<file path="src/rtl/magazine_ctrl_pkg.sv">
// magazine_ctrl_pkg: shared state, depth and command encodings for the magazine
package magazine_ctrl_pkg;
  localparam int MAX_BULLETS = 8;
  typedef enum logic {S_EMPTY, S_READY} state_t;
  typedef enum logic [2:0] {CMD_NONE, CMD_LOAD, CMD_SHOOT, CMD_EJECT, CMD_INVERT, CMD_PEEK} cmd_t;
endpackage

</file>
<file path="src/rtl/magazine_ctrl_if.sv">
// magazine_ctrl_if: command and result bundle between the game FSM and the magazine
interface magazine_ctrl_if import magazine_ctrl_pkg::*; #(
  parameter int MAX_BULLETS = magazine_ctrl_pkg::MAX_BULLETS,
  parameter int CNT_W = 4
);
  logic i_load;
  logic [MAX_BULLETS-1:0] i_bullet_bitmap;
  logic [CNT_W-1:0] i_bullet_num;
  logic i_shoot;
  logic i_eject;
  logic i_invert;
  logic i_peek;
  logic o_fire_valid;
  logic o_fire_live;
  logic o_eject_valid;
  logic o_eject_live;
  logic o_peek_valid;
  logic o_peek_live;
  logic [CNT_W-1:0] o_remaining;
  logic [CNT_W-1:0] o_live_cnt;
  logic [CNT_W-1:0] o_blank_cnt;
  logic o_empty;
  logic o_reload_req;
  logic o_cmd_drop;
  logic o_load_err;
  modport master (
    output i_load, i_bullet_bitmap, i_bullet_num, i_shoot, i_eject, i_invert, i_peek,
    input o_fire_valid, o_fire_live, o_eject_valid, o_eject_live, o_peek_valid, o_peek_live,
    input o_remaining, o_live_cnt, o_blank_cnt, o_empty, o_reload_req, o_cmd_drop, o_load_err
  );
  modport slave (
    input i_load, i_bullet_bitmap, i_bullet_num, i_shoot, i_eject, i_invert, i_peek,
    output o_fire_valid, o_fire_live, o_eject_valid, o_eject_live, o_peek_valid, o_peek_live,
    output o_remaining, o_live_cnt, o_blank_cnt, o_empty, o_reload_req, o_cmd_drop, o_load_err
  );
endinterface

</file>
<file path="src/rtl/magazine_ctrl_popcount8.sv">
// popcount8: combinational count of live bits in a bullet bitmap
module popcount8 #(
  parameter int W = 8,
  parameter int CW = 4
) (
  input  logic [W-1:0]  i_bits,
  output logic [CW-1:0] o_cnt
);
  // ripple sum of set bits
  always_comb begin
    o_cnt = '0;
    for (int k = 0; k < W; k++) o_cnt = o_cnt + CW'(i_bits[k]);
  end
endmodule

</file>
<file path="src/rtl/magazine_ctrl.sv">
// magazine_ctrl: holds one round's magazine and serves fire/eject/invert/peek one bullet at a time
module magazine_ctrl import magazine_ctrl_pkg::*; #(
  parameter int MAX_BULLETS = magazine_ctrl_pkg::MAX_BULLETS,
  parameter int CNT_W = 4
) (
  input logic i_clk,
  input logic i_rst_n,
  magazine_ctrl_if.slave bus
);
  state_t r_state, w_state_n;
  cmd_t w_cmd;
  logic [MAX_BULLETS-1:0] r_mag, w_mag_n, w_masked;
  logic [CNT_W-1:0] r_rem, r_live, r_blank, w_rem_n, w_live_n, w_blank_n, w_pop;
  logic r_fire_v, r_fire_l, r_eject_v, r_eject_l, r_peek_v, r_peek_l, r_reload, r_drop, r_load_err;
  logic w_fire_v_n, w_fire_l_n, w_eject_v_n, w_eject_l_n, w_peek_v_n, w_peek_l_n;
  logic w_reload_n, w_drop_n, w_load_err_n, w_num_ok;
  assign w_num_ok = bus.i_bullet_num != '0 && bus.i_bullet_num <= CNT_W'(MAX_BULLETS);
  assign w_cmd = bus.i_load ? CMD_LOAD : bus.i_shoot ? CMD_SHOOT : bus.i_eject ? CMD_EJECT :
                 bus.i_invert ? CMD_INVERT : bus.i_peek ? CMD_PEEK : CMD_NONE;
  // clear bitmap bits beyond the loaded bullet count
  always_comb begin
    w_masked = '0;
    for (int k = 0; k < MAX_BULLETS; k++) w_masked[k] = bus.i_bullet_bitmap[k] & (CNT_W'(k) < bus.i_bullet_num);
  end
  popcount8 #(.W(MAX_BULLETS), .CW(CNT_W)) u_pop (.i_bits(w_masked), .o_cnt(w_pop));
  // next-state, magazine/count update and result pulses for the winning command
  always_comb begin
    w_state_n = r_state;
    w_mag_n = r_mag;
    w_rem_n = r_rem;
    w_live_n = r_live;
    w_blank_n = r_blank;
    w_fire_v_n = 1'b0;
    w_fire_l_n = r_fire_l;
    w_eject_v_n = 1'b0;
    w_eject_l_n = r_eject_l;
    w_peek_v_n = 1'b0;
    w_peek_l_n = r_peek_l;
    w_reload_n = 1'b0;
    w_load_err_n = 1'b0;
    w_drop_n = $countones({bus.i_load, bus.i_shoot, bus.i_eject, bus.i_invert, bus.i_peek}) > 1 ||
               (r_state == S_EMPTY && w_cmd != CMD_NONE && w_cmd != CMD_LOAD);
    case (w_cmd)
      CMD_LOAD: if (w_num_ok) begin
        w_mag_n = w_masked;
        w_rem_n = bus.i_bullet_num;
        w_live_n = w_pop;
        w_blank_n = bus.i_bullet_num - w_pop;
        w_state_n = S_READY;
      end else w_load_err_n = 1'b1;
      CMD_SHOOT, CMD_EJECT: if (r_state == S_READY) begin
        w_mag_n = r_mag >> 1;
        w_rem_n = r_rem - CNT_W'(1);
        w_live_n = r_live - CNT_W'(r_mag[0]);
        w_blank_n = r_blank - CNT_W'(!r_mag[0]);
        w_fire_v_n = w_cmd == CMD_SHOOT;
        w_fire_l_n = w_cmd == CMD_SHOOT ? r_mag[0] : r_fire_l;
        w_eject_v_n = w_cmd == CMD_EJECT;
        w_eject_l_n = w_cmd == CMD_EJECT ? r_mag[0] : r_eject_l;
        w_reload_n = r_rem == CNT_W'(1);
        w_state_n = r_rem == CNT_W'(1) ? S_EMPTY : S_READY;
      end
      CMD_INVERT: if (r_state == S_READY) begin
        w_mag_n[0] = ~r_mag[0];
        w_live_n = r_mag[0] ? r_live - CNT_W'(1) : r_live + CNT_W'(1);
        w_blank_n = r_mag[0] ? r_blank + CNT_W'(1) : r_blank - CNT_W'(1);
      end
      CMD_PEEK: if (r_state == S_READY) begin
        w_peek_v_n = 1'b1;
        w_peek_l_n = r_mag[0];
      end
      default: ;
    endcase
  end
  // state, magazine, counts and registered results
  always_ff @(posedge i_clk or negedge i_rst_n) begin
    if (!i_rst_n) begin
      r_state <= S_EMPTY;
      r_mag <= '0;
      r_rem <= '0;
      r_live <= '0;
      r_blank <= '0;
      {r_fire_v, r_fire_l, r_eject_v, r_eject_l, r_peek_v, r_peek_l} <= '0;
      {r_reload, r_drop, r_load_err} <= '0;
    end else begin
      r_state <= w_state_n;
      r_mag <= w_mag_n;
      r_rem <= w_rem_n;
      r_live <= w_live_n;
      r_blank <= w_blank_n;
      {r_fire_v, r_fire_l, r_eject_v, r_eject_l, r_peek_v, r_peek_l} <=
        {w_fire_v_n, w_fire_l_n, w_eject_v_n, w_eject_l_n, w_peek_v_n, w_peek_l_n};
      {r_reload, r_drop, r_load_err} <= {w_reload_n, w_drop_n, w_load_err_n};
    end
  end
  assign bus.o_fire_valid = r_fire_v;
  assign bus.o_fire_live = r_fire_l;
  assign bus.o_eject_valid = r_eject_v;
  assign bus.o_eject_live = r_eject_l;
  assign bus.o_peek_valid = r_peek_v;
  assign bus.o_peek_live = r_peek_l;
  assign bus.o_remaining = r_rem;
  assign bus.o_live_cnt = r_live;
  assign bus.o_blank_cnt = r_blank;
  assign bus.o_empty = r_state == S_EMPTY;
  assign bus.o_reload_req = r_reload;
  assign bus.o_cmd_drop = r_drop;
  assign bus.o_load_err = r_load_err;
endmodule

</file>
<file path="src/flat_wrapper.sv">
// flat-port wrapper written by rule: the top's interface ports become plain ports
module magazine_ctrl_flat import magazine_ctrl_pkg::*;
#(
  parameter int MAX_BULLETS = magazine_ctrl_pkg::MAX_BULLETS,
  parameter int CNT_W = 4
)
  (i_clk, i_rst_n, bus_i_load, bus_i_bullet_bitmap, bus_i_bullet_num, bus_i_shoot, bus_i_eject, bus_i_invert, bus_i_peek, bus_o_fire_valid, bus_o_fire_live, bus_o_eject_valid, bus_o_eject_live, bus_o_peek_valid, bus_o_peek_live, bus_o_remaining, bus_o_live_cnt, bus_o_blank_cnt, bus_o_empty, bus_o_reload_req, bus_o_cmd_drop, bus_o_load_err);
  magazine_ctrl_if #(.MAX_BULLETS(MAX_BULLETS), .CNT_W(CNT_W)) bus_i ();
  input logic i_clk;
  input logic i_rst_n;
  input wire logic [$bits(bus_i.i_load)-1:0] bus_i_load;
  input wire logic [$bits(bus_i.i_bullet_bitmap)-1:0] bus_i_bullet_bitmap;
  input wire logic [$bits(bus_i.i_bullet_num)-1:0] bus_i_bullet_num;
  input wire logic [$bits(bus_i.i_shoot)-1:0] bus_i_shoot;
  input wire logic [$bits(bus_i.i_eject)-1:0] bus_i_eject;
  input wire logic [$bits(bus_i.i_invert)-1:0] bus_i_invert;
  input wire logic [$bits(bus_i.i_peek)-1:0] bus_i_peek;
  output wire logic [$bits(bus_i.o_fire_valid)-1:0] bus_o_fire_valid;
  output wire logic [$bits(bus_i.o_fire_live)-1:0] bus_o_fire_live;
  output wire logic [$bits(bus_i.o_eject_valid)-1:0] bus_o_eject_valid;
  output wire logic [$bits(bus_i.o_eject_live)-1:0] bus_o_eject_live;
  output wire logic [$bits(bus_i.o_peek_valid)-1:0] bus_o_peek_valid;
  output wire logic [$bits(bus_i.o_peek_live)-1:0] bus_o_peek_live;
  output wire logic [$bits(bus_i.o_remaining)-1:0] bus_o_remaining;
  output wire logic [$bits(bus_i.o_live_cnt)-1:0] bus_o_live_cnt;
  output wire logic [$bits(bus_i.o_blank_cnt)-1:0] bus_o_blank_cnt;
  output wire logic [$bits(bus_i.o_empty)-1:0] bus_o_empty;
  output wire logic [$bits(bus_i.o_reload_req)-1:0] bus_o_reload_req;
  output wire logic [$bits(bus_i.o_cmd_drop)-1:0] bus_o_cmd_drop;
  output wire logic [$bits(bus_i.o_load_err)-1:0] bus_o_load_err;
  assign bus_i.i_load = bus_i_load;
  assign bus_i.i_bullet_bitmap = bus_i_bullet_bitmap;
  assign bus_i.i_bullet_num = bus_i_bullet_num;
  assign bus_i.i_shoot = bus_i_shoot;
  assign bus_i.i_eject = bus_i_eject;
  assign bus_i.i_invert = bus_i_invert;
  assign bus_i.i_peek = bus_i_peek;
  assign bus_o_fire_valid = bus_i.o_fire_valid;
  assign bus_o_fire_live = bus_i.o_fire_live;
  assign bus_o_eject_valid = bus_i.o_eject_valid;
  assign bus_o_eject_live = bus_i.o_eject_live;
  assign bus_o_peek_valid = bus_i.o_peek_valid;
  assign bus_o_peek_live = bus_i.o_peek_live;
  assign bus_o_remaining = bus_i.o_remaining;
  assign bus_o_live_cnt = bus_i.o_live_cnt;
  assign bus_o_blank_cnt = bus_i.o_blank_cnt;
  assign bus_o_empty = bus_i.o_empty;
  assign bus_o_reload_req = bus_i.o_reload_req;
  assign bus_o_cmd_drop = bus_i.o_cmd_drop;
  assign bus_o_load_err = bus_i.o_load_err;
  magazine_ctrl #(.MAX_BULLETS(MAX_BULLETS), .CNT_W(CNT_W)) u_core (.i_clk(i_clk), .i_rst_n(i_rst_n), .bus(bus_i));
endmodule
</file>
<file path="config.mk">
export PLATFORM = asap7
export DESIGN_NAME = magazine_ctrl_flat
export DESIGN_NICKNAME = d
export VERILOG_FILES = /design/src/rtl/magazine_ctrl_pkg.sv /design/src/rtl/magazine_ctrl_if.sv /design/src/rtl/magazine_ctrl_popcount8.sv /design/src/rtl/magazine_ctrl.sv /design/src/flat_wrapper.sv
export SDC_FILE = /design/constraint.sdc
export NUM_CORES = 1
export LEC_CHECK = 0
export ABC_AREA = 1
export BUFFER_PORTS_ARGS = -buffer_cell BUFx2_ASAP7_75t_R
export CAP_MARGIN = 20
export CORE_MARGIN = 0.75
export CORE_UTILIZATION = 50
export CORNER = WC
export DETAILED_ROUTE_END_ITERATION = 12
export PLACE_DENSITY_LB_ADDON = 0.12
export REMOVE_ABC_BUFFERS = 1
export SKIP_CTS_REPAIR_TIMING = 1
export SLEW_MARGIN = 40
export SYNTH_ARGS = -nofsm -noshare
export SYNTH_HDL_FRONTEND = slang
export SYNTH_HIERARCHICAL = 1
export SYNTH_MINIMUM_KEEP_SIZE = 0
export SYNTH_SLANG_ARGS = --single-unit
</file>
<file path="constraint.sdc">
# times in ps, capacitances in fF
create_clock -name i_clk -period 980 [get_ports i_clk]
set_clock_uncertainty 20 [all_clocks]
set_input_delay 147 -clock i_clk [delete_from_list [all_inputs] [get_ports i_clk]]
set_output_delay 147 -clock i_clk [all_outputs]
set_load 3 [all_outputs]
</file>
# ---- Word-level counts from Yosys, hierarchy flattened
# Cells that the tools add are included.
dict set report classes {
  n_bitwise 10
  shifts 0
  mul 0
  n_eq_ne 10
  muxes 37
  magnitude_cmp 10
  div_mod_pow 0
  reduce_logical 16
  add_sub_neg 19
}
# op count
set op_table {}
lappend op_table {{$mux W4} 10}
lappend op_table {{$add A32 B1 Y32} 1}
lappend op_table {{$add A32 B32 Y32} 1}
lappend op_table {{$gt A32 B2 Y1 const B} 1}
lappend op_table {{$pmux W4 S3} 2}
lappend op_table {{$add A4 B1 Y4} 4}
lappend op_table {{$lt A3 B4 Y1 const A} 4}
lappend op_table {{$mux W8} 2}
lappend op_table {{$mux W3} 5}
lappend op_table {{$mux W1} 14}
lappend op_table {{$pmux W7 S2} 1}
lappend op_table {{$sub A4 B1 Y4 const B} 3}
lappend op_table {{$reduce_and A3 Y1} 3}
lappend op_table {{$add A4 B1 Y4 const B} 2}
lappend op_table {{$and A1 B1 Y1} 8}
lappend op_table {{$lt A1 B4 Y1 const A} 2}
lappend op_table {{$lt A2 B4 Y1 const A} 2}
lappend op_table {{$pmux W4 S2} 1}
lappend op_table {{$sub A4 B1 Y4} 2}
lappend op_table {{$add A1 B1 Y2} 3}
lappend op_table {{$eq A3 B2 Y1 const B} 2}
lappend op_table {{$eq A3 B3 Y1 const B} 2}
lappend op_table {{$ne A2 B1 Y1 const B} 3}
lappend op_table {{$reduce_bool A3 Y1} 2}
lappend op_table {{18 further kinds} 22}
dict set report totals {
  regBits 30
  inputBits 19
  n_memories 0
  output_inout_bits 22
  mem_bits_rw 0
  latch_bits 0
  wordCells 117
  romBits 0
}

# ---- Depth between registers and ports, before layout
# Gate-level depths: netlist (run 1).
dict set report depth {
  depth_word 12
  depth_mapped 18
  depth_no_buf 17
}

# ---- Hierarchy
# The synthesis (run 1) kept the hierarchy.
# module seq_area_each_um2 cells_per_inst n_inst area_per_inst_um2
set by_module_without_submodules {}
lappend by_module_without_submodules {magazine_ctrl 11.372 240 1 31.274}
lappend by_module_without_submodules {popcount8 0.000 21 1 2.522}

# ---- Worst setup path before layout (run 1)
# Ideal clock, no wire load.
dict set report synth_path {
  path_kind {input port to flip-flop}
  from {in bus_i_bullet_num[2]}
  to {reg u_core.r_blank[3], in the netlist u_core/bus.o_blank_cnt[3]}
  t_arrival_ps 935.0
  cell_stages 16
  setup_time_ps 36.4
  setup_slack_ps -11.4
  path_cell_list {NOR2x2 -> INVx1 -> OA21x2 -> BUFx2 -> INVx1 -> FAx1 -> INVx1 -> FAx1 -> FAx1 -> XOR2x1 -> FAx1 -> FAx1 -> XOR2x2 -> XOR2x2 -> AO21x1 -> OAI21x1}
}
dict set report synth_via {
  elab_chain_len 12
  word_cells_on_any_way 31
  classes_between {add/sub (8); order compare (9); eq/ne (1); mux (2); bitwise (8); reduce/logical (3)}
}
# element line_no
set synth_rtl {}
lappend synth_rtl {{from (decl)} flat_wrapper.sv:13} ;# input wire logic [$bits(bus_i.i_bullet_num)-1:0] bus_i_bullet_num;
lappend synth_rtl {{$lt A1 B4 Y1} magazine_ctrl.sv:23} ;# for (int k = 0; k < MAX_BULLETS; k++) w_masked[k] = bus.i_bullet_bitmap[k] & (CNT_W'(k) < bus.i_bullet_num);
lappend synth_rtl {{$and A1 B1 Y1} magazine_ctrl.sv:23}
lappend synth_rtl {{named net u_core.w_masked[1]} magazine_ctrl.sv:12} ;# logic [MAX_BULLETS-1:0] r_mag, w_mag_n, w_masked;
lappend synth_rtl {{$add A1 B1 Y2} magazine_ctrl_popcount8.sv:12} ;# for (int k = 0; k < W; k++) o_cnt = o_cnt + CW'(i_bits[k]);
lappend synth_rtl {{$add A2 B1 Y3} magazine_ctrl_popcount8.sv:12}
lappend synth_rtl {{$add A3 B1 Y4} magazine_ctrl_popcount8.sv:12}
lappend synth_rtl {{$add A4 B1 Y4 (4 in series)} magazine_ctrl_popcount8.sv:12}
lappend synth_rtl {{named net u_core.w_pop[1]} magazine_ctrl.sv:13} ;# logic [CNT_W-1:0] r_rem, r_live, r_blank, w_rem_n, w_live_n, w_blank_n, w_pop;
lappend synth_rtl {{$sub A4 B4 Y4} magazine_ctrl.sv:48} ;# w_blank_n = bus.i_bullet_num - w_pop;
lappend synth_rtl {{$mux W4} magazine_ctrl.sv:44} ;# CMD_LOAD: if (w_num_ok) begin
lappend synth_rtl {{$pmux W4 S3} magazine_ctrl.sv:43} ;# case (w_cmd)
lappend synth_rtl {{to (signal assigned)} magazine_ctrl.sv:90} ;# r_blank <= w_blank_n;
lappend synth_rtl {{to (decl)} magazine_ctrl.sv:13}
# The timed path passes the listed nets, and every way through them passes these cells. The select of a mux whose other input is x is not followed.
# A chain may end at the register's enable or synchronous reset.

# ---- Worst setup path in the final report (run 1)
dict set report layout_path {
  from {in bus_i_bullet_num[3]}
  to {reg u_core.r_blank[3], in the netlist u_core/bus.o_blank_cnt[3]}
}
dict set report layout_via {
  elab_chain_len 12
  word_cells_on_any_way 31
  classes_between {add/sub (8); order compare (9); eq/ne (1); mux (2); bitwise (8); reduce/logical (3)}
}
# element line_no
set layout_rtl {}
lappend layout_rtl {{$lt A1 B4 Y1} magazine_ctrl.sv:23}
lappend layout_rtl {{$and A1 B1 Y1} magazine_ctrl.sv:23}
lappend layout_rtl {{$add A1 B1 Y2} magazine_ctrl_popcount8.sv:12}
lappend layout_rtl {{$add A2 B1 Y3} magazine_ctrl_popcount8.sv:12}
lappend layout_rtl {{$add A3 B1 Y4} magazine_ctrl_popcount8.sv:12}
lappend layout_rtl {{$add A4 B1 Y4 (3 in series)} magazine_ctrl_popcount8.sv:12}
lappend layout_rtl {{$add A4 B1 Y4 (*)} magazine_ctrl_popcount8.sv:12}
lappend layout_rtl {{named net u_core.w_pop[1]} magazine_ctrl.sv:13}
lappend layout_rtl {{$sub A4 B4 Y4 (*)} magazine_ctrl.sv:48}
lappend layout_rtl {{$mux W4 (*)} magazine_ctrl.sv:44}
lappend layout_rtl {{$pmux W4 S3 (*)} magazine_ctrl.sv:43}
# The timed path passes the listed nets; every way through them passes the cells marked *. The select of a mux whose other input is x is not followed.

==> run summary, run 1 <==
### Power and ir drop
• **LEAKAGE** 356 nW
• **maximum VDD drop** 0.703 mV
• **pwr/cell area** 3150 nW/µm²

### Timing
• **post-route minimum period** 879 ps
• **Final Slew Violations** 0
• **Tcrit/Tclk final** 0.897
• **worst relative slew slack** 0.473
• **setup repair after global routing missed its margin** false
• **number of endpoints with negative hold slack in the final report** 0
• **final-report setup violation count** 0
• **achievable frequency** 1140 MHz
• **setup TNS after final layout** 0 ps
• **least setup slack across all paths after layout** 101 ps
• **Least-Margin Pin Slew** 169 ps

### Synthesis
• **synthesis-stage register bit count** 30
• **post-synthesis compound-gate area fraction** 0.219
• **share of synthesized cell area in full adder, half adder and majority cells** 0.0561
• **Post-Synthesis Cell Area** 33.8 µm²
• **largest family of logic cells by synthesized area** simple AND/OR/NAND/NOR gates
• **synth warn** 34
• **fraction of the mapped netlist area in simple logic gates** 0.242
• **Primary FF master, synth** DFFASRHQNx1_ASAP7_75t_R
• **share of Yosys cell area claimed by the top area cell type** 0.336
• **count of different cell masters after synthesis** 37
• **FFs w/ async S/R, synth** 1.00
• **sequential share of the synthesized area** 0.336
• **cell type with the highest aggregate area in the netlist** DFFASRHQNx1_ASAP7_75t_R
• **share of the synthesized netlist area taken by xor and xnor gates** 0.0384
• **most area-consuming cells after synthesis** DFFASRHQNx1_ASAP7_75t_R, AO21x1_ASAP7_75t_R, INVx1_ASAP7_75t_R, NOR2x1_ASAP7_75t_R, FAx1_ASAP7_75t_R
• **cell count after synthesis** 261
• **mean cell area of the mapped netlist** 0.129 µm²

### Cells and area
• **Total Nets Final** 358
• **finished layout cell area** 39.7 µm²
• **Final Non-Filler Cells** 390
• **antenna diode count** 0
• **fraction of layout instances using a drive strength above 1** 0.324
• **final core area utilization** 0.597
• **most frequent cells in the layout** BUFx2_ASAP7_75t_R, INVx1_ASAP7_75t_R, AO21x1_ASAP7_75t_R
• **most frequent standard cell in the layout excluding fill and tap cells** BUFx2_ASAP7_75t_R
• **Layout Area Growth over Synthesis** 17.5%

### Min path
• **path category of the worst min-delay check** primary input to asynchronous set/reset pin

### Routing
• **mean number of vias per cell** 5.92
• **first-pass iteration count of the detailed router** 3
• **Avg WL per Cell** 1.50 µm
• **antenna violation net count after detailed routing** 0
• **wire length reported by the detailed router** 586 µm
• **Iter 0 DRT Violations** 24
• **total number of vias** 2307
• **DRC violations left** 0

### Critical path
• **startpoint class of the critical path** primary input
• **required time at the worst-slack endpoint** 1002 ps
• **largest incremental delay on the critical path** 93 ps
• **library cell appearing most often on the critical path** FAx1_ASAP7_75t_R
• **WS Path Type** primary input to flop
• **data arrival time of the critical path** 901 ps
• **element type at the critical path end** flop
• **worst-path cell chain** BUFx2 > NOR2x2 > INVx1 > OA21x2 > INVx1 > FAx1 > INVx1 > FAx1 > FAx1 > BUFx2 > XOR2x1 > FAx1 > FAx1 > XOR2x2 > XOR2x2 > AO21x1 > OAI21x1
• **CP Max Fanout** 7
• **slowest cell on the critical path** FAx1_ASAP7_75t_R

### Global routing
• **overall fraction of global-route tracks in use** 0.0819
• **global-route wire length before repair** 1.03 mm
• **vias in the first global route** 2279
• **final global-route overflow total** 0
• **largest net degree at the start of global routing** 31

### Placed design
• **HPWL reported at the end of detailed placement** 480 µm
• **worst slack, placed** 21.4 ps
• **placed standard-cell area** 39.2 µm²
• **Buffers on Ports** 40
• **Cell Count Post-Placement** 384
• **Placer Congestion** 0.539

### Clock network
• **worst skew pair latency** 73 ps
• **buffer levels on the longest clock path** 2
• **clock net sink count** 30
• **clock tree from TritonCTS** built
• **htree depth** 2
• **number of buffers created by CTS** 5
• **Worst-path clk slew** 41 ps
• **Clk Tree Root Cell** BUFx2_ASAP7_75t_R

### Floorplan
• **area of the die** 94.5 µm²
• **I/O pin cnt** 41
• **placeable core region** 66.5 µm²
• **num rows** 30
• **starting utilization of the core area** 0.508
• **Die X** 9.72 µm
• **Die Y** 9.72 µm

### Run status
• **outcome** completed

### Run
• **max-cap violations** 0

-- cells by family (layout without fill, tap and decap cells) --
group / count (synthesis) / count (layout)
fa+ha+maj: 10 / 10
compound gates: 71 / 71
buf+inv: 66 / 106
simple gates: 75 / 75
other cells: 1 / 30
flops: 30 / 30
xor+xnor: 8 / 8
-- registers in the layout, summed over array words and instances, names as in the netlist, 4 cells and up --
register,cells
u_core/bus.o_live_cnt,4
u_core/r_mag,8
u_core/bus.o_blank_cnt,4
u_core/bus.o_remaining,4
-- final cells by class --
cell class | instances | area (µm²)
fill | 389 | 26.8
multi-input combinational | 164 | 18.8
sequential | 30 | 11.4
timing repair buffer | 46 | 3.41
inverter | 54 | 2.57
tap | 60 | 1.75
tie | 30 | 1.31
clock buffer | 6 | 0.539
-- layer usage --
layer / wire length [µm] / GRT usage
M2: 239 / 0.191
M3: 291 / 0.161
M6: 0 / 0
M4: 42 / 0.0262
M7: 0 / 0
M5: 13 / 0.0203
-- synthesized netlist by cell type (3+ instances only) --
| library cell | n |
|---|---|
| AND2x2_ASAP7_75t_R | 13 |
| AND2x4_ASAP7_75t_R | 4 |
| AND3x1_ASAP7_75t_R | 7 |
| AND4x1_ASAP7_75t_R | 3 |
| AO21x1_ASAP7_75t_R | 32 |
| AOI21x1_ASAP7_75t_R | 12 |
| BUFx2_ASAP7_75t_R | 8 |
| DFFASRHQNx1_ASAP7_75t_R | 30 |
| FAx1_ASAP7_75t_R | 8 |
| INVx1_ASAP7_75t_R | 46 |
| INVx2_ASAP7_75t_R | 5 |
| NAND2x1_ASAP7_75t_R | 13 |
| NAND2x2_ASAP7_75t_R | 3 |
| NOR2x1_ASAP7_75t_R | 20 |
| NOR2x2_ASAP7_75t_R | 5 |
| OA211x2_ASAP7_75t_R | 3 |
| OA21x2_ASAP7_75t_R | 5 |
| OAI21x1_ASAP7_75t_R | 13 |
| XOR2x2_ASAP7_75t_R | 6 |
-- per-stage QoR --
stage / hold WS [ps] / power (W)
2_1_floorplan: 68.9 / 0.0000964
3_3_place_gp: 75.0 / 0.000110
3_5_place_dp: 73.0 / 0.000110
4_1_cts: 64.7 / 0.000126
5_1_grt: 62.1 / 0.000131
6_report: 63.8 / 0.000125
-- where the power goes --
| group | leakage (nW) | switching, W | total (W) | internal, W |
|---|---|---|---|---|
| registers | 70.7 | 0.00000599 | 0.0000397 | 0.0000337 |
| clock network | 8.02 | 0.00000884 | 0.0000156 | 0.00000675 |
| logic | 277 | 0.0000377 | 0.0000698 | 0.0000319 |
-- critical path: cells and delay by family --
kind | cells | cell delay, ps
AOI/OAI and AO/OA | 3 | 102
xor gates and xnor gates | 3 | 147
adders and majority gates | 5 | 308
buffers and inverters | 5 | 172
and+or+nand+nor | 1 | 22
-- worst paths after layout --
path | from | to | slack, ps | depth (start not counted)
worst max-delay path | bus_i_bullet_num[3] | u_core/bus.o_blank_cnt[3] | 101 | 17
max in group asynchronous | i_rst_n | u_core/r_state | 834 | 1
worst min register to register | u_core/bus.o_remaining[3] | u_core/bus.o_remaining[3] | 74 | 1
worst min-delay path | i_rst_n | u_core/bus.o_blank_cnt[2] | 64 | 1
worst max register to register | u_core/r_mag[0] | u_core/bus.o_live_cnt[3] | 478 | 8
min in group i_clk | u_core/bus.o_remaining[3] | u_core/bus.o_remaining[3] | 74 | 1
Note: power is estimated with default switching activity, not from simulation.
==> run 2, diff against run 1 <==
--- a/config.mk
+++ b/config.mk
@@ -11,6 +11,7 @@
 export CORE_MARGIN = 0.75
 export CORE_UTILIZATION = 50
 export CORNER = WC
+export CTS_BUF_LIST = BUFx4_ASAP7_75t_R BUFx8_ASAP7_75t_R
 export DETAILED_ROUTE_END_ITERATION = 12
 export PLACE_DENSITY_LB_ADDON = 0.12
 export REMOVE_ABC_BUFFERS = 1
==> run summary, run 2 (synthesized netlist as in run 1, its figures left out) <==
### Run status
• **outcome** completed

### Critical path
• **largest incremental delay on the critical path** 93 ps
• **buffers and inverters on the worst path** 5
• **number of cells on the worst reg-to-reg path** 8
• **Crit Reg-Reg Startpoint** u_core/r_mag[0]
• **Critical path origin** bus_i_bullet_num[3]
• **CP Max Fanout** 7
• **data arrival time of the critical path** 905 ps
• **startpoint class of the critical path** primary input
• **library cell appearing most often on the critical path** FAx1_ASAP7_75t_R
• **CP top delay family** adder cells
• **WS Path Type** primary input to flop
• **required time at the worst-slack endpoint** 1006 ps
• **worst-path cell chain** BUFx2 > NOR2x2 > INVx1 > OA21x2 > INVx1 > FAx1 > INVx1 > FAx1 > FAx1 > BUFx2 > XOR2x1 > FAx1 > FAx1 > XOR2x2 > XOR2x2 > AO21x1 > OAI21x1
• **endpoint of the worst register-to-register path** u_core/bus.o_live_cnt[3]
• **R2R setup slack** 483 ps
• **slowest cell on the critical path** FAx1_ASAP7_75t_R
• **element type at the critical path end** flop
• **number of logic stages on the critical path including buffering** 17
• **timing endpoint of the critical path** u_core/bus.o_blank_cnt[3]

### Clock network
• **Worst-path clk slew** 28 ps
• **worst skew pair latency** 76 ps
• **number of buffers created by CTS** 5
• **buffer levels on the longest clock path** 2
• **clock tree from TritonCTS** built
• **htree depth** 2
• **clock net sink count** 30
• **Clk Tree Root Cell** BUFx4_ASAP7_75t_R

### Global routing
• **overall fraction of global-route tracks in use** 0.0819
• **largest net degree at the start of global routing** 31
• **final global-route overflow total** 0
• **vias in the first global route** 2286
• **global-route wire length before repair** 1.03 mm

### Placed design
• **Buffers on Ports** 40
• **Cell Count Post-Placement** 384
• **worst slack, placed** 21.4 ps
• **placed standard-cell area** 39.2 µm²
• **HPWL reported at the end of detailed placement** 480 µm
• **Placer Congestion** 0.539

### Floorplan
• **Die Y** 9.72 µm
• **I/O pin cnt** 41
• **starting utilization of the core area** 0.508
• **placeable core region** 66.5 µm²
• **num rows** 30
• **Die X** 9.72 µm
• **area of the die** 94.5 µm²

### Power and ir drop
• **pwr/cell area** 3220 nW/µm²
• **LEAKAGE** 360 nW
• **maximum VDD drop** 0.738 mV

### Routing
• **DRC violations left** 0
• **Avg WL per Cell** 1.50 µm
• **Iter 0 DRT Violations** 24
• **antenna violation net count after detailed routing** 0
• **mean number of vias per cell** 5.93
• **wire length reported by the detailed router** 586 µm
• **first-pass iteration count of the detailed router** 3
• **total number of vias** 2311

### Timing
• **final-report setup violation count** 0
• **setup TNS after final layout** 0 ps
• **Least-Margin Pin Slew** 166 ps
• **number of endpoints with negative hold slack in the final report** 0
• **least setup slack across all paths after layout** 101 ps
• **Final Slew Violations** 0
• **achievable frequency** 1140 MHz
• **setup repair after global routing missed its margin** false
• **post-route minimum period** 879 ps
• **worst relative slew slack** 0.480
• **Tcrit/Tclk final** 0.897

### Cells and area
• **most frequent standard cell in the layout excluding fill and tap cells** INVx1_ASAP7_75t_R
• **most frequent cells in the layout** INVx1_ASAP7_75t_R, BUFx2_ASAP7_75t_R, AO21x1_ASAP7_75t_R
• **register name with the most flops** u_core/r_mag
• **finished layout cell area** 39.9 µm²
• **multi-input logic area** 18.8 µm²
• **Total Nets Final** 358
• **filler cell count** 387
• **fraction of layout instances using a drive strength above 1** 0.324
• **Layout Area Growth over Synthesis** 17.9%
• **Final Non-Filler Cells** 390
• **antenna diode count** 0
• **footprint of the flip-flops and latches** 11.4 µm²
• **max FFs per register** 8

### Min path
• **path category of the worst min-delay check** primary input to asynchronous set/reset pin

### Run
• **max-cap violations** 0

## run 2: cell types whose count changed in the layout (fill, tap and decap cells not counted)
cell	previous run	this run
BUFx2_ASAP7_75t_R	47	42
BUFx4_ASAP7_75t_R	0	5
## run 2: worst min-delay path by stage
stage | endpoint | slack, ps
after global placement | u_core/bus.o_remaining[3] | 75
after CTS | u_core/bus.o_blank_cnt[2] | 67
after global routing | u_core/bus.o_fire_valid | 66
after floorplan | u_core/bus.o_remaining[3] | 69
final | u_core/bus.o_blank_cnt[2] | 66
after detailed placement | u_core/bus.o_remaining[3] | 73
## run 2: per-layer routing
metal,GRT usage,routed length (µm),vias up
M3,0.162,291,99
M5,0.0190,12,0
M1,-,-,907
M4,0.0262,43,20
M6,0,0,0
M2,0.191,237,1285
M7,0,0,-
## run 2: final cells by class
type | instances | area share
clock buffers | 6 | 0.0172
flip-flops and latches | 30 | 0.285
tie cells | 30 | 0.0329
multi-input cells | 164 | 0.471
well taps | 60 | 0.0439
inverters | 54 | 0.0644
repair buffers | 46 | 0.0856
## run 2: per-stage QoR
step / utilization / hold slack, ps / total power, W
after floorplan: - / 68.9 / 0.0000964
after global placement: 0.585 / 75.0 / 0.000110
after detailed placement: 0.589 / 73.0 / 0.000110
after CTS: 0.600 / 67.3 / 0.000129
after global routing: 0.600 / 66.3 / 0.000134
final: 0.600 / 65.6 / 0.000128
## run 2: power breakdown
group,total (W),switching (W),internal (W)
clock,0.0000187,0.00000882,0.00000986
combinational,0.0000699,0.0000377,0.0000319
sequential,0.0000398,0.00000598,0.0000338
total,0.000128,0.0000525,0.0000755
==> run 3, diff against run 2 <==
--- a/config.mk
+++ b/config.mk
@@ -13,7 +13,8 @@
 export CORNER = WC
 export CTS_BUF_LIST = BUFx4_ASAP7_75t_R BUFx8_ASAP7_75t_R
 export DETAILED_ROUTE_END_ITERATION = 12
-export PLACE_DENSITY_LB_ADDON = 0.12
+export HOLD_SLACK_MARGIN = 12.0
+export PLACE_DENSITY = 0.8
 export REMOVE_ABC_BUFFERS = 1
 export SKIP_CTS_REPAIR_TIMING = 1
 export SLEW_MARGIN = 40
==> constraint.sdc (replaced) <==
# times in ps, capacitances in fF
create_clock -name i_clk -period 1100 [get_ports i_clk]
set_clock_uncertainty 20 [all_clocks]
set_input_delay 165 -clock i_clk [delete_from_list [all_inputs] [get_ports i_clk]]
set_output_delay 165 -clock i_clk [all_outputs]
set_load 3 [all_outputs]
==> run summary, run 3 (synthesized netlist as in run 1, its figures left out) <==
### Routing
• **total number of vias** 2333
• **DRC violations left** 0
• **first-pass iteration count of the detailed router** 4
• **mean number of vias per cell** 5.92
• **Iter 0 DRT Violations** 56
• **Avg WL per Cell** 1.53 µm
• **antenna violation net count after detailed routing** 0
• **wire length reported by the detailed router** 603 µm

### Global routing
• **vias in the first global route** 2273
• **global-route wire length before repair** 1.01 mm
• **final global-route overflow total** 0
• **overall fraction of global-route tracks in use** 0.0810
• **largest net degree at the start of global routing** 21

### Cells and area
• **max FFs per register** 8
• **most frequent cells in the layout** INVx1_ASAP7_75t_R, BUFx2_ASAP7_75t_R, AO21x1_ASAP7_75t_R
• **filler cell count** 365
• **finished layout cell area** 40.3 µm²
• **register name with the most flops** u_core/r_mag
• **Layout Area Growth over Synthesis** 19.2%
• **fraction of layout instances using a drive strength above 1** 0.332
• **Total Nets Final** 360
• **most frequent standard cell in the layout excluding fill and tap cells** INVx1_ASAP7_75t_R
• **antenna diode count** 0

### Clock network
• **clock net sink count** 30
• **buffer levels on the longest clock path** 2
• **worst skew pair latency** 76 ps
• **clock tree from TritonCTS** built
• **Clk Tree Root Cell** BUFx4_ASAP7_75t_R
• **Worst-path clk slew** 28 ps
• **number of buffers created by CTS** 5
• **htree depth** 2

### Run
• **max-cap violations** 0

### Timing
• **worst relative slew slack** 0.471
• **post-route minimum period** 913 ps
• **achievable frequency** 1100 MHz
• **number of endpoints with negative hold slack in the final report** 0
• **setup repair after global routing missed its margin** false
• **final-report setup violation count** 0
• **setup TNS after final layout** 0 ps
• **Final Slew Violations** 0
• **Tcrit/Tclk final** 0.830
• **Least-Margin Pin Slew** 169 ps

### Run status
• **outcome** completed

### Power and ir drop
• **total power of the final layout** 0.000118 W
• **LEAKAGE** 366 nW
• **pwr/cell area** 2920 nW/µm²
• **maximum VDD drop** 0.715 mV

### Floorplan
• **starting utilization of the core area** 0.508
• **num rows** 30
• **Die X** 9.72 µm
• **Die Y** 9.72 µm
• **placeable core region** 66.5 µm²
• **I/O pin cnt** 41
• **area of the die** 94.5 µm²

### Critical path
• **element type at the critical path end** flop
• **startpoint class of the critical path** primary input
• **required time at the worst-slack endpoint** 1126 ps
• **CP Max Fanout** 7
• **WS Path Type** primary input to flop
• **data arrival time of the critical path** 939 ps

### Placed design
• **placed standard-cell area** 39.3 µm²
• **Buffers on Ports** 40
• **HPWL reported at the end of detailed placement** 503 µm
• **Placer Congestion** 0.564

### Min path
• **path category of the worst min-delay check** primary input to asynchronous set/reset pin

## run 3: power by group
group | total, W | switching (W) | internal, W | leakage, nW
logic | 0.0000637 | 0.0000344 | 0.0000291 | 282
registers | 0.0000355 | 0.00000531 | 0.0000301 | 70.7
clock network | 0.0000185 | 0.00000825 | 0.0000102 | 13.9
## run 3: metal layers
metal	part of all wire	vias up	global-route usage	wire, µm
M2	0.36	1281	0.175	217
M7	0	-	0	0
M3	0.53	117	0.171	319
M1	-	913	-	-
M6	0	0	0	0
M4	0.085	22	0.0262	51
M5	0.025	0	0.0207	15
## run 3: worst max-delay path, stage by stage
cell	delay (ps)
BUFx2_ASAP7_75t_R	36
NOR2x2_ASAP7_75t_R	25
INVx1_ASAP7_75t_R	38
OA21x2_ASAP7_75t_R	49
INVx1_ASAP7_75t_R	20
FAx1_ASAP7_75t_R	94
INVx1_ASAP7_75t_R	30
FAx1_ASAP7_75t_R	89
BUFx2_ASAP7_75t_R	49
BUFx2_ASAP7_75t_R	31
NAND2x2_ASAP7_75t_R	17
XOR2x1_ASAP7_75t_R	48
FAx1_ASAP7_75t_R	50
FAx1_ASAP7_75t_R	43
XOR2x2_ASAP7_75t_R	60
XOR2x2_ASAP7_75t_R	40
AO21x1_ASAP7_75t_R	34
OAI21x1_ASAP7_75t_R	19
## run 3: final cells by class
cell class	instances	area [µm²]	area share
multi-input combinational	164	18.8	0.466
sequential	30	11.4	0.282
timing repair buffer	48	3.67	0.0912
inverter	54	2.57	0.0637
tap	60	1.75	0.0434
clock buffer	7	0.787	0.0195
tie	30	1.31	0.0326
clock inverter	1	0.0583	0.00145
## run 3: path summary, 6_finish.rpt
check	slack, ps	cells after the start	end	start
setup / recovery	187	18	u_core/bus.o_blank_cnt[3]	bus_i_bullet_num[2]
hold / removal	64	1	u_core/bus.o_blank_cnt[2]	i_rst_n
setup reg to reg	602	8	u_core/bus.o_live_cnt[3]	u_core/r_mag[0]
hold reg to reg	76	1	u_core/bus.o_remaining[3]	u_core/bus.o_remaining[3]
max in group asynchronous	929	2	u_core/bus.o_remaining[1]	i_rst_n
min in group i_clk	76	1	u_core/bus.o_remaining[3]	u_core/bus.o_remaining[3]
## run 3: per-stage QoR
stage                     setup slack, ps  instances  hold WS, ps  utilization
after detailed placement              103        384         77.2        0.591
after floorplan                       116        278         68.9            -
after CTS                             186        392         63.4        0.603
after global routing                  151        394         61.5        0.606
after global placement               47.9        379         74.3        0.583
final                                 187        394         64.3        0.606
